File: src/rtl/rom_fetch_unit.sv
// rom_fetch_unit: instruction-byte prefetcher for a 1-cycle-latency ROM.
// Keeps a 2-entry {addr,data} buffer topped up with a credit rule so the
// buffer cannot overflow, and redirects on JUMP with a single-cycle bubble.
module rom_fetch_unit #(
  parameter logic [7:0] RESET_ADDR = 8'h00
) (
  input  logic       CLK,
  input  logic       RESET_N,
  output logic [7:0] ROM_ADDR,
  input  logic [7:0] ROM_DATA,
  input  logic       JUMP,
  input  logic [7:0] JUMP_ADDR,
  output logic [7:0] INSTR,
  output logic [7:0] INSTR_ADDR,
  output logic       INSTR_VALID,
  input  logic       INSTR_READY
);

  logic [7:0]  pc;
  logic        inflight;
  logic [7:0]  inflight_addr;

  // Shift-style buffer: entry 0 is the head. Empty entries are held at zero,
  // so the head register drives INSTR/INSTR_ADDR directly.
  logic        v0, v1;
  logic [15:0] e0, e1;

  logic        n_v0, n_v1;
  logic [15:0] n_e0, n_e1;

  logic        pop;
  logic        issue;
  logic [2:0]  occupancy;

  // ROM address mux: jump target bypasses PC in the redirect cycle
  always_comb begin
    ROM_ADDR = JUMP ? JUMP_ADDR : pc;
  end

  // Credit check: buffered + in-flight entries after this edge's pop must leave room
  always_comb begin
    pop       = v0 & INSTR_READY & ~JUMP;
    occupancy = {2'b00, v0} + {2'b00, v1} + {2'b00, inflight} - {2'b00, pop};
    issue     = ~JUMP & (occupancy < 3'd2);
  end

  // Next buffer contents for a non-jump edge: pop shifts first, then the
  // returning ROM byte lands in the first free slot
  always_comb begin
    n_v0 = v0;
    n_v1 = v1;
    n_e0 = e0;
    n_e1 = e1;
    if (pop) begin
      n_v0 = v1;
      n_e0 = e1;
      n_v1 = 1'b0;
      n_e1 = '0;
    end
    if (inflight) begin
      if (!n_v0) begin
        n_v0 = 1'b1;
        n_e0 = {inflight_addr, ROM_DATA};
      end else begin
        n_v1 = 1'b1;
        n_e1 = {inflight_addr, ROM_DATA};
      end
    end
  end

  // Fetch state: reset beats jump, jump flushes everything and refetches
  always_ff @(posedge CLK) begin
    if (!RESET_N) begin
      pc            <= RESET_ADDR;
      inflight      <= 1'b0;
      inflight_addr <= '0;
      v0            <= 1'b0;
      v1            <= 1'b0;
      e0            <= '0;
      e1            <= '0;
    end else if (JUMP) begin
      pc            <= JUMP_ADDR + 8'd1;
      inflight      <= 1'b1;
      inflight_addr <= JUMP_ADDR;
      v0            <= 1'b0;
      v1            <= 1'b0;
      e0            <= '0;
      e1            <= '0;
    end else begin
      v0 <= n_v0;
      v1 <= n_v1;
      e0 <= n_e0;
      e1 <= n_e1;
      if (issue) begin
        inflight      <= 1'b1;
        inflight_addr <= pc;
        pc            <= pc + 8'd1;
      end else begin
        inflight      <= 1'b0;
      end
    end
  end

  assign INSTR_VALID = v0;
  assign INSTR_ADDR  = e0[15:8];
  assign INSTR       = e0[7:0];

endmodule

File: config.mk
export PLATFORM = asap7
export DESIGN_NAME = rom_fetch_unit
export DESIGN_NICKNAME = d
export VERILOG_FILES = /design/src/rtl/rom_fetch_unit.sv
export SDC_FILE = /design/constraint.sdc
export NUM_CORES = 1
export LEC_CHECK = 0
export BUFFER_PORTS_ARGS = -buffer_cell BUFx2_ASAP7_75t_R
export CAP_MARGIN = 30
export CORE_ASPECT_RATIO = 1.25
export CORE_MARGIN = 1
export CORE_UTILIZATION = 31
export CORNER = WC
export DETAILED_ROUTE_END_ITERATION = 8
export PLACE_DENSITY = 0.51
export SLEW_MARGIN = 25
export SYNTH_ARGS = -nofsm -noshare
export SYNTH_HDL_FRONTEND = slang
export SYNTH_SLANG_ARGS = --single-unit
File: constraint.sdc
# times in ps, capacitances in fF
create_clock -name CLK -period 810 [get_ports CLK]
set_clock_uncertainty 20 [all_clocks]
set_input_delay 40.5 -clock CLK [delete_from_list [all_inputs] [get_ports CLK]]
set_output_delay 40.5 -clock CLK [all_outputs]
set_load 2 [all_outputs]
==> results of run 1 <==
[cells in the mapped netlist]
master,n,area share [%]
AND4x1,1,0.26
INVx4,1,0.22
NOR3x1,2,0.82
OA211x2,25,7.4
AND3x4,1,0.52
BUFx6f,2,0.74
BUFx12f,2,1.3
AOI21x1,19,5.7
BUFx2,19,3.5
OAI21x1,1,0.30
XOR2x2,2,0.82
NOR2x2,1,0.37
DFFHQNx1,51,38
AO21x1,10,2.2
AND2x2,12,2.7
OR3x1,20,4.5
OR2x2,11,2.5
AOI211x1,2,0.89
NOR2x1,17,3.8
AO21x2,1,0.26
OA33x2,1,0.37
XNOR2x2,2,0.82
BUFx3,12,2.7
AND2x4,2,0.74
OA21x2,23,6.0
AND3x1,3,0.67
AO32x1,1,0.30
INVx2,2,0.30
NAND2x1,35,7.8
AND4x2,1,0.30
INVx1,21,2.3
AO32x2,1,0.33
AO22x1,1,0.33
BUFx4f,1,0.30
[worst max-delay path, cell delays in order, from the launching register on]
cell and delay [ps]:
DFFHQNx1 131, INVx2 28, AND3x1 40, BUFx3 92, NAND2x1 26, OA211x2 64, OA21x2 38
[cell usage in the layout (no fill, tap or decap), drive strengths merged, types with 4 or more instances in the layout]
master,Yosys,final
NAND2,35,35
OA211,25,25
AND2,14,14
OR2,11,11
AOI21,19,19
BUF,36,74
AND3,4,4
OA21,23,23
OR3,20,20
DFFHQN,51,51
AO21,11,11
INV,24,24
NOR2,18,18
[worst min path at each step]
stage	slack [ps]	end	cells past startpoint	startpoint
finish	20	pc[7]	4	JUMP_ADDR[7]
global route	22	e0[0]	4	ROM_DATA[0]
CTS	18	pc[7]	4	JUMP_ADDR[7]
detailed placement	67	e1[5]	3	ROM_DATA[5]
global placement	67	e1[4]	3	ROM_DATA[4]
floorplan	35	e1[0]	2	ROM_DATA[0]
[area by class of cell]
class / instances / area share [%]
multi-input cells: 195 / 44.93
repair buffers: 66 / 10.93
flip-flops and latches: 51 / 33.67
well taps: 92 / 6.075
inverters: 24 / 2.542
clock buffers: 8 / 1.849
[power groups by stage]
stage | sequential (uW) | combinational, uW | clock (uW)
4_1_cts | 62.8 | 19.5 | 32.2
3_5_place_dp | 65.3 | 18.3 | 0
5_1_grt | 62.9 | 20.5 | 33.8
3_3_place_gp | 65.3 | 18.2 | 0
2_1_floorplan | 64.9 | 16.9 | 0
6_report | 62.7 | 19.3 | 31.3
[cells by family (layout without fill, tap and decap cells)]
| logic type | Yosys count | after routing | synth area share, % |
|---|---|---|---|
| and+or+nand+nor | 106 | 106 | 24.88 |
| AOI/OAI and AO/OA | 85 | 85 | 24.10 |
| buffers and inverters | 60 | 98 | 11.45 |
| DFF | 51 | 51 | 37.93 |
| xor gates and xnor gates | 4 | 4 | 1.636 |
[sequential cells by signal, summed over array words and instances, names as in the netlist]
signal and cells:
e0 16, inflight_addr 8, INSTR_VALID 1, v1 1, pc 8, inflight 1
e1 16
[metrics by stage]
| step | setup WS, ps | area (sq um) | std cells | hold WS [ps] |
|---|---|---|---|---|
| floorplan | 418.4 | 39.21 | 306 | 35.46 |
| global placement | 306.2 | 42.03 | 410 | 66.90 |
| detailed placement | 299.7 | 42.03 | 410 | 66.68 |
| CTS | 354.2 | 44.16 | 436 | 18.09 |
| global route | 329.2 | 44.16 | 436 | 22.39 |
| finish | 347.3 | 44.16 | 436 | 19.63 |
[metal layers]
layer | wire length, um | GRT usage [%] | part of all wire, %
M3 | 310 | 9.041 | 45
M2 | 311 | 11.45 | 45
M7 | 0 | 0 | 0
M6 | 0 | 0 | 0
M5 | 12 | 1.103 | 1.8
M4 | 49 | 1.902 | 7.2
[repair_timing]
| item | CTS | global route |
|---|---|---|
| hold endpoints to repair | 19 | 0 |
| hold buffers | 18 | 0 |
| setup buffers | 0 | 0 |
==> results.md, run 1 <==
- Status: finished clean
- Post-synth cell types: 34
- Final Setup Violations: 0
- Area Growth Syn to Fin: 12.64%
- Setup tns final: 0 ps
- Clock power frac: 27.6%
- CP startpoint: INSTR_VALID
- Via count: 2522
- Clock tree buffer depth: 2
- #FFs+latches synth: 51
- Pleak: 0.5320 uW
- Share of layout cells above drive strength 1: 46.51%
- Chip width: 12.06 um
- DRT iter0 DRCs: 61
- Vias in the first global route: 2234
- # resized after CTS: 0
- Register area: 14.87 sq um
- Post-Syn Area: 39.21 sq um
- Worst vdd ir: 0.8565 mV
- Total GRT Usage: 4.823%
- Slew of the pin with the lowest slew margin: 201.2 ps
- Sw frac: 25.77%
- YS warnings: 1
- Skew-Pair Late Insertion Delay: 84 ps
- RSZ-0062 raised after global routing: no
- Antenna cells: 0
- Fillcell total: 613
- Tmin final: 462.7 ps
- Mapped Nets: 326
- Clk root buf: BUFx4
- Hold Fails Final Rpt: 0
- Worst Setup EP: e0[15]
- TritonCTS clock tree: built
- Critical Path RT: 871 ps
- Drt drc: 0
- Tcrit/Tclk final: 57.13%
- Combinational power share: 17.0%
- Critical Path Start Type: flip-flop
- Synth Instances: 306
- Tot Pwr: 113.3 uW
- Net Sw Power: 29.21 uW
- FF-to-FF Start: INSTR_VALID
- Fin nets: 363
- TritonCTS Buffers: 5
- First-pass GRT wire length: 1118 um
- Core Area: 124.1 sq um
- R2r worst-path depth: 6
- CTS H-Tree Depth: 2
- Full die area: 175.7 sq um
- Vias per cell: 5.784
- Reg2Reg Setup Slack: 347 ps
- Int Power: 83.59 uW
- DR WL/cell: 1.569 um
- Endpoint class of the critical path: flip-flop
- Worst r2r dst: e0[15]
- Pins Over Slew Limit: 0
- Final WL: 684 um
- HPWL after DPL: 483 um
- Clock slew at reported path FFs: 44 ps
- Pin count of the biggest net entering global routing: 50
- Average cell area after synthesis: 0.1281 sq um
- Row count: 46
- Slew headroom: 37.11%
- Reg power frac: 55.4%
- Clock sink count: 51
- Crit Path Class: flip-flop to flip-flop
- Pwr/cell area: 2566 nW/um^2
- Core Util, Final: 35.59%
- Routability cong.: 0.5048
- Max cap viols: 0
- HP Class: primary input to flip-flop
- Worst-path maximum fanout: 49
- I/O pins: 45
- Port Buffers: 44
- Sequential area share after synthesis: 37.93%
- F_max: 2161 MHz
- Die height: 14.57 um
- Final ANT Viol Nets: 0
- Critical path arrival: 524 ps
- Grt ovf: 0
- Multi-input gate area: 19.84 sq um
- First-pass DRT Iterations: 3
- Starting Density: 31.60%
No activity file was read; power rests on OpenSTA's default activity.
==> run 2: changes to the inputs <==
clock period = 450 ps   (was 810 ps; I/O delays follow)
==> run 2 against run 1 <==
Against the previous run:
- non-clock buffer count increased by 6
- final cell count is 1.4% higher
- power increased by 81%
- sequential power is 80% higher
- wire length grew 2.0%
- critical path depth did not move
- count of clock-buffer cells in the layout unchanged
- highest routed layer unchanged
==> results.md, run 2 (same netlist as run 1, synthesis figures left out) <==
- Combinational power share: 17.1% (was 17.0%)
- Sw frac: 25.95% (was 25.77%)
- Total GRT Usage: 4.936% (was 4.823%)
- Final WL: 698 um (was 684 um)
- Full die area: 175.7 sq um (unchanged)
- TritonCTS Buffers: 5 (unchanged)
- Port Buffers: 44 (unchanged)
- Multi-input gate area: 19.84 sq um (unchanged)
- Final Setup Violations: 0 (unchanged)
- Status: finished clean (unchanged)
- Final ANT Viol Nets: 0 (unchanged)
- Starting Density: 31.60% (unchanged)
- Post-CTS Setup Bufs: 0 (unchanged)
- DRT iter0 DRCs: 71 (was 61)
- Chip width: 12.06 um (unchanged)
- Grt ovf: 0 (unchanged)
- F_max: 2412 MHz (was 2161 MHz)
- Tmin final: 414.6 ps (was 462.7 ps)
- Critical path arrival: 478 ps (was 524 ps)
- RSZ-0062 raised after global routing: no (unchanged)
- Critical Path Start Type: flip-flop (unchanged)
- R2r worst-path depth: 6 (unchanged)
- Skew-Pair Late Insertion Delay: 84 ps (about the same)
- Pin count of the biggest net entering global routing: 25 (was 50)
- Clk root buf: BUFx4 (unchanged)
- Drt drc: 0 (unchanged)
- Die height: 14.57 um (unchanged)
- DR WL/cell: 1.579 um (was 1.569 um)
- Pins Over Slew Limit: 0 (unchanged)
- Commonest non-fill, non-tap cell in the layout: BUFx2 (unchanged)
- Reg2Reg Setup Slack: 35 ps (was 347 ps)
- Register area: 14.87 sq um (unchanged)
- # resized after CTS: 0 (unchanged)
- Worst Hold Depth: 5 (was 4)
- Critical Path RT: 513 ps (was 871 ps)
- Slew headroom: 52.95% (was 37.11%)
- Clock slew at reported path FFs: 42 ps (was 44 ps)
- Tcrit/Tclk final: 92.13% (was 57.13%)
- Via count: 2551 (was 2522)
- Area Growth Syn to Fin: 14.24% (was 12.64%)
- Int Power: 151.0 uW (was 83.59 uW)
- Largest regs: e0: 16 flops, e1: 16 flops (unchanged)
- Share of layout cells above drive strength 1: 47.43% (was 46.51%)
- Clock tree buffer depth: 2 (unchanged)
- Hold slack: 5.287 ps (was 19.63 ps)
- Endpoint class of the critical path: flip-flop (unchanged)
- Crit Path Class: flip-flop to flip-flop (unchanged)
- TritonCTS clock tree: built (unchanged)
- First-pass GRT wire length: 1133 um (was 1118 um)
- Fillcell total: 625 (was 613)
- Hold Fails Final Rpt: 0 (unchanged)
- Most frequent cells in the layout: 67 x BUFx2, 51 x DFFHQNx1, 35 x NAND2x1 (was 66 x BUFx2, 51 x DFFHQNx1, 35 x NAND2x1)
- Clock power frac: 27.8% (was 27.6%)
- HP Class: primary input to flip-flop (unchanged)
- Net Sw Power: 53.09 uW (was 29.21 uW)
- Fin nets: 369 (was 363)
- Routability cong.: 0.4968 (was 0.5048)
- CTS H-Tree Depth: 2 (unchanged)
- Pwr/cell area: 4568 nW/um^2 (was 2566 nW/um^2)
- HPWL after DPL: 481.2 um (was 483 um)
- First-pass DRT Iterations: 3 (unchanged)
- Pleak: 0.5505 uW (was 0.5320 uW)
- Reg power frac: 55.1% (was 55.4%)
- Hold_buf cts: 19 (was 18)
- Vias in the first global route: 2386 (was 2234)
- Row count: 46 (unchanged)
- Max cap viols: 0 (unchanged)
- Core Area: 124.1 sq um (unchanged)
- Worst-path maximum fanout: 22 (was 49)
- Vias per cell: 5.771 (was 5.784)
- Setup tns final: 0 ps (unchanged)
- Worst vdd ir: 1.451 mV (was 0.8565 mV)
- I/O pins: 45 (unchanged)
- Antenna cells: 0 (unchanged)
- Slew of the pin with the lowest slew margin: 150.6 ps (was 201.2 ps)
- Clock sink count: 51 (unchanged)
run 2: area by class of cell:
type	instances	share of cell area (%)
multi-input combinational	195	44.30
sequential	51	33.20
timing repair buffer	72	12.17
tap	92	5.990
inverter	24	2.507
clock buffer	8	1.823
run 2: final timing paths:
kind / start / to
setup / recovery: INSTR_VALID / e0[13]
hold / removal: ROM_DATA[4] / e1[4]
hold reg to reg: e1[6] / e1[6]
setup reg to reg: INSTR_VALID / e0[13]
run 2: metrics by stage:
stage          instances  util (%)  worst slack [ps]  power [uW]  cell area, sq um
6_report             442     36.10             35.43       204.6             44.79
5_1_grt              442     36.10             22.97       211.4             44.79
4_1_cts              442     36.10             37.48       206.5             44.79
3_5_place_dp         415     34.32             42.64       150.6             42.59
3_3_place_gp         415     34.32             46.87       150.5             42.59
2_1_floorplan        306         -             58.35       146.9             39.21
run 2: worst max-delay path, stage by stage (launching register included):
cell and delay [ps]:
DFFHQNx1 115, INVx2 23, AND3x1 79, BUFx6f 60, NAND2x1 17, OA211x2 56
OA21x2 37
run 2: power by group through the flow:
| stage | Sequential [uW] | Combinational [uW] | Clock, uW |
|---|---|---|---|
| after floorplan | 117 | 30.2 | 0 |
| after global placement | 117 | 33.2 | 0 |
| after detailed placement | 117 | 33.3 | 0 |
| after CTS | 113 | 35.6 | 58.1 |
| after global routing | 113 | 37.1 | 61.3 |
| final | 113 | 35.1 | 56.8 |
run 2: layer usage:
metal,global-route usage [%],up-vias,routed length (um),share of wire [%]
M7,0,-,0,0
M6,0,0,0,0
M5,1.267,0,14,2.0
M4,2.081,16,54,7.7
M3,9.179,99,309,44
M2,11.55,1343,320,46
M1,-,1093,-,-
==> run 3: changes to the inputs <==
MAX_ROUTING_LAYER = M5   (was not set)
==> run 3 against run 2 <==
Against the previous run:
- cell area fell by 0.68%
- fmax is 2.7% higher
- first-iteration DRC count grew 11%
- worst hold slack worse by 0.19 ps
- final cell count down 0.68%
- core utilization fell by 0.25 points
- largest power group unchanged
- combinational power barely moved
- via count fell by 0.71%
- wire length down 1.4%
- flip-flop and latch count unchanged
==> results.md, run 3 (same netlist as run 1, synthesis figures left out) <==
- Net Sw Power: 52.69 uW (was 53.09 uW)
- Worst Setup EP: pc[6] (was e0[13])
- R2r worst-path depth: 5 (was 6)
- Most frequent cells in the layout: 66 x BUFx2, 51 x DFFHQNx1, 35 x NAND2x1 (was 67 x BUFx2, 51 x DFFHQNx1, 35 x NAND2x1)
- Post-CTS Setup Bufs: 0 (unchanged)
- Final ANT Viol Nets: 0 (unchanged)
- Critical Path RT: 511 ps (was 513 ps)
- Endpoint class of the critical path: flip-flop (unchanged)
- Vias in the first global route: 2413 (was 2386)
- Die height: 14.57 um (unchanged)
- Chip width: 12.06 um (unchanged)
- Routability cong.: 0.5315 (was 0.4968)
- Crit Path Class: flip-flop to flip-flop (unchanged)
- Slew of the pin with the lowest slew margin: 149.1 ps (was 150.6 ps)
- Share of layout cells above drive strength 1: 46.97% (was 47.43%)
- Via count: 2533 (was 2551)
- Clk root buf: BUFx4 (unchanged)
- First-pass DRT Iterations: 3 (unchanged)
- Pin count of the biggest net entering global routing: 50 (was 25)
- Worst vdd ir: 1.615 mV (was 1.451 mV)
- Total GRT Usage: 6.513% (was 4.936%)
- Pins Over Slew Limit: 0 (unchanged)
- CP delay by family, top: compound AO/OA/AOI/OAI gates (was flip-flops)
- Port Buffers: 44 (unchanged)
- Cell Area, Placed: 42.28 sq um (was 42.59 sq um)
- Starting Density: 31.60% (unchanged)
- Full die area: 175.7 sq um (unchanged)
- I/O pins: 45 (unchanged)
- Worst r2r dst: pc[6] (was e0[13])
- HP Class: primary input to flip-flop (unchanged)
- FF-to-FF Start: INSTR_VALID (unchanged)
- DR WL/cell: 1.567 um (was 1.579 um)
- Hold path start: ROM_DATA[0] (was ROM_DATA[4])
- Combinational power share: 17.1% (about the same)
- Worst path most repeated cell: OA21x2
- Clock sink count: 51 (unchanged)
- Max cap viols: 0 (unchanged)
- Final WL: 688 um (was 698 um)
- Vias per cell: 5.770 (was 5.771)
- M4 Use GR: 1.544% (was 2.081%)
- First-pass GRT wire length: 1152 um (was 1133 um)
- Setup tns final: 0 ps (unchanged)
- Tmin final: 403.7 ps (was 414.6 ps)
- M3 usage: 9.820% (was 9.179%)
- Antenna cells: 0 (unchanged)
- Int Power: 150.8 uW (was 151.0 uW)
- Placed Instances: 412 (was 415)
- Clock tree buffer depth: 2 (unchanged)
- Row count: 46 (unchanged)
- Pwr/cell area: 4586 nW/um^2 (was 4568 nW/um^2)
- Clock slew at reported path FFs: 42 ps (about the same)
- Slew headroom: 53.41% (was 52.95%)
- Hold Fails Final Rpt: 0 (unchanged)
- HPWL after DPL: 475.4 um (was 481.2 um)
- Critical path's largest stage delay: 117 ps (was 115 ps)
- Critical path depth: 5 (was 6)
- Critical Path Start Type: flip-flop (unchanged)
- Tcrit/Tclk final: 89.72% (was 92.13%)
- Critical path arrival: 465 ps (was 478 ps)
- Status: finished clean (unchanged)
- DRT iter0 DRCs: 79 (was 71)
- Grt ovf: 0 (unchanged)
- Skew-Pair Late Insertion Delay: 84 ps (about the same)
- CP startpoint: INSTR_VALID (unchanged)
- RSZ-0062 raised after global routing: no (unchanged)
- TritonCTS Buffers: 5 (unchanged)
- Fin nets: 366 (was 369)
- CTS H-Tree Depth: 2 (unchanged)
- TritonCTS clock tree: built (unchanged)
- Clock power frac: 27.7% (was 27.8%)
- Core Area: 124.1 sq um (unchanged)
- Post-Layout Cell Count: 439 (was 442)
- Reg power frac: 55.3% (was 55.1%)
- Critical path, cell by cell: OA21x2, OA21x2, NOR2x2, AOI211x1, AO32x1 (was INVx2, AND3x1, BUFx6f, NAND2x1, OA211x2, OA21x2)
- Area Growth Syn to Fin: 13.46% (was 14.24%)
- Worst Path Buf+Inv: 0 (was 2)
- CP max stage cell: DFFHQNx1 (unchanged)
- Worst-path maximum fanout: 24 (was 22)
- Sw frac: 25.83% (was 25.95%)
- Pleak: 0.5402 uW (was 0.5505 uW)
- Final non-filler cell area: 44.48 sq um (was 44.79 sq um)
- Commonest non-fill, non-tap cell in the layout: BUFx2 (unchanged)
- F_max: 2477 MHz (was 2412 MHz)
- Final Setup Violations: 0 (unchanged)
- M2 Usage GRT: 11.65% (was 11.55%)
- Most used routing layer: M2 (unchanged)
- Drt drc: 0 (unchanged)
- Largest regs: e0: 16 flops, e1: 16 flops (unchanged)
- Reg2Reg Setup Slack: 46 ps (was 35 ps)
## run 3: changes by cell type in the layout (fill, tap and decap cells not counted)
cell    previous run  this run
BUFx2             67        66
BUFx3              4         3
BUFx6f             2         1
## run 3: area by class of cell
cell class              count  area [sq um]
fillers                   609         79.59
multi-input cells         195         19.84
flip-flops and latches     51         14.87
repair buffers             69         5.147
well taps                  92         2.683
inverters                  24         1.123
clock buffers               8        0.8165
## run 3: worst reg2reg max path: cells and delay by family, from the launching register on
family           cells  stage delay [ps]
AO/OA/AOI/OAI        4              193
AND/OR/NAND/NOR      1               71
flip-flops           1              117
## run 3: worst min path at each step
stage,endpoint,slack (ps),cells after the start
2_1_floorplan,e1[0],17,2
3_3_place_gp,e1[1],49,3
3_5_place_dp,e1[4],48,3
4_1_cts,e1[6],3,5
5_1_grt,e1[4],1,5
6_report,e1[0],5,5
## run 3: power groups by stage
stage	Clock [uW]	Sequential, uW	Combinational (uW)
3_5_place_dp	0	117	33.0
3_3_place_gp	0	117	32.8
2_1_floorplan	0	117	30.2
4_1_cts	58.3	113	35.3
6_report	56.4	113	34.8
5_1_grt	60.6	113	37.0
## run 3: repair_timing
action | 4_1_cts | 5_1_grt
resized for setup | 0 | 0
endpoints found under the setup margin | 0 | 0
hold buffers | 19 | 0
hold endpoints to repair | 22 | 0
## run 3: routing by layer
metal  wire length, um  vias up
M2                 312     1341
M6                   0        0
M1                   -     1087
M7                   0        -
M4                  37       14
M3                 323       91
M5                  15        0
## run 3: through the flow
step	total power, uW	hold WS, ps	utilization (%)	worst slack [ps]
6_report	204.0	5.099	35.85	46.28
5_1_grt	210.6	1.362	35.85	29.24
4_1_cts	206.4	3.083	35.85	44.41
3_5_place_dp	150.3	48.38	34.08	49.03
3_3_place_gp	150.1	48.87	34.08	51.00
2_1_floorplan	146.9	17.46	-	58.35
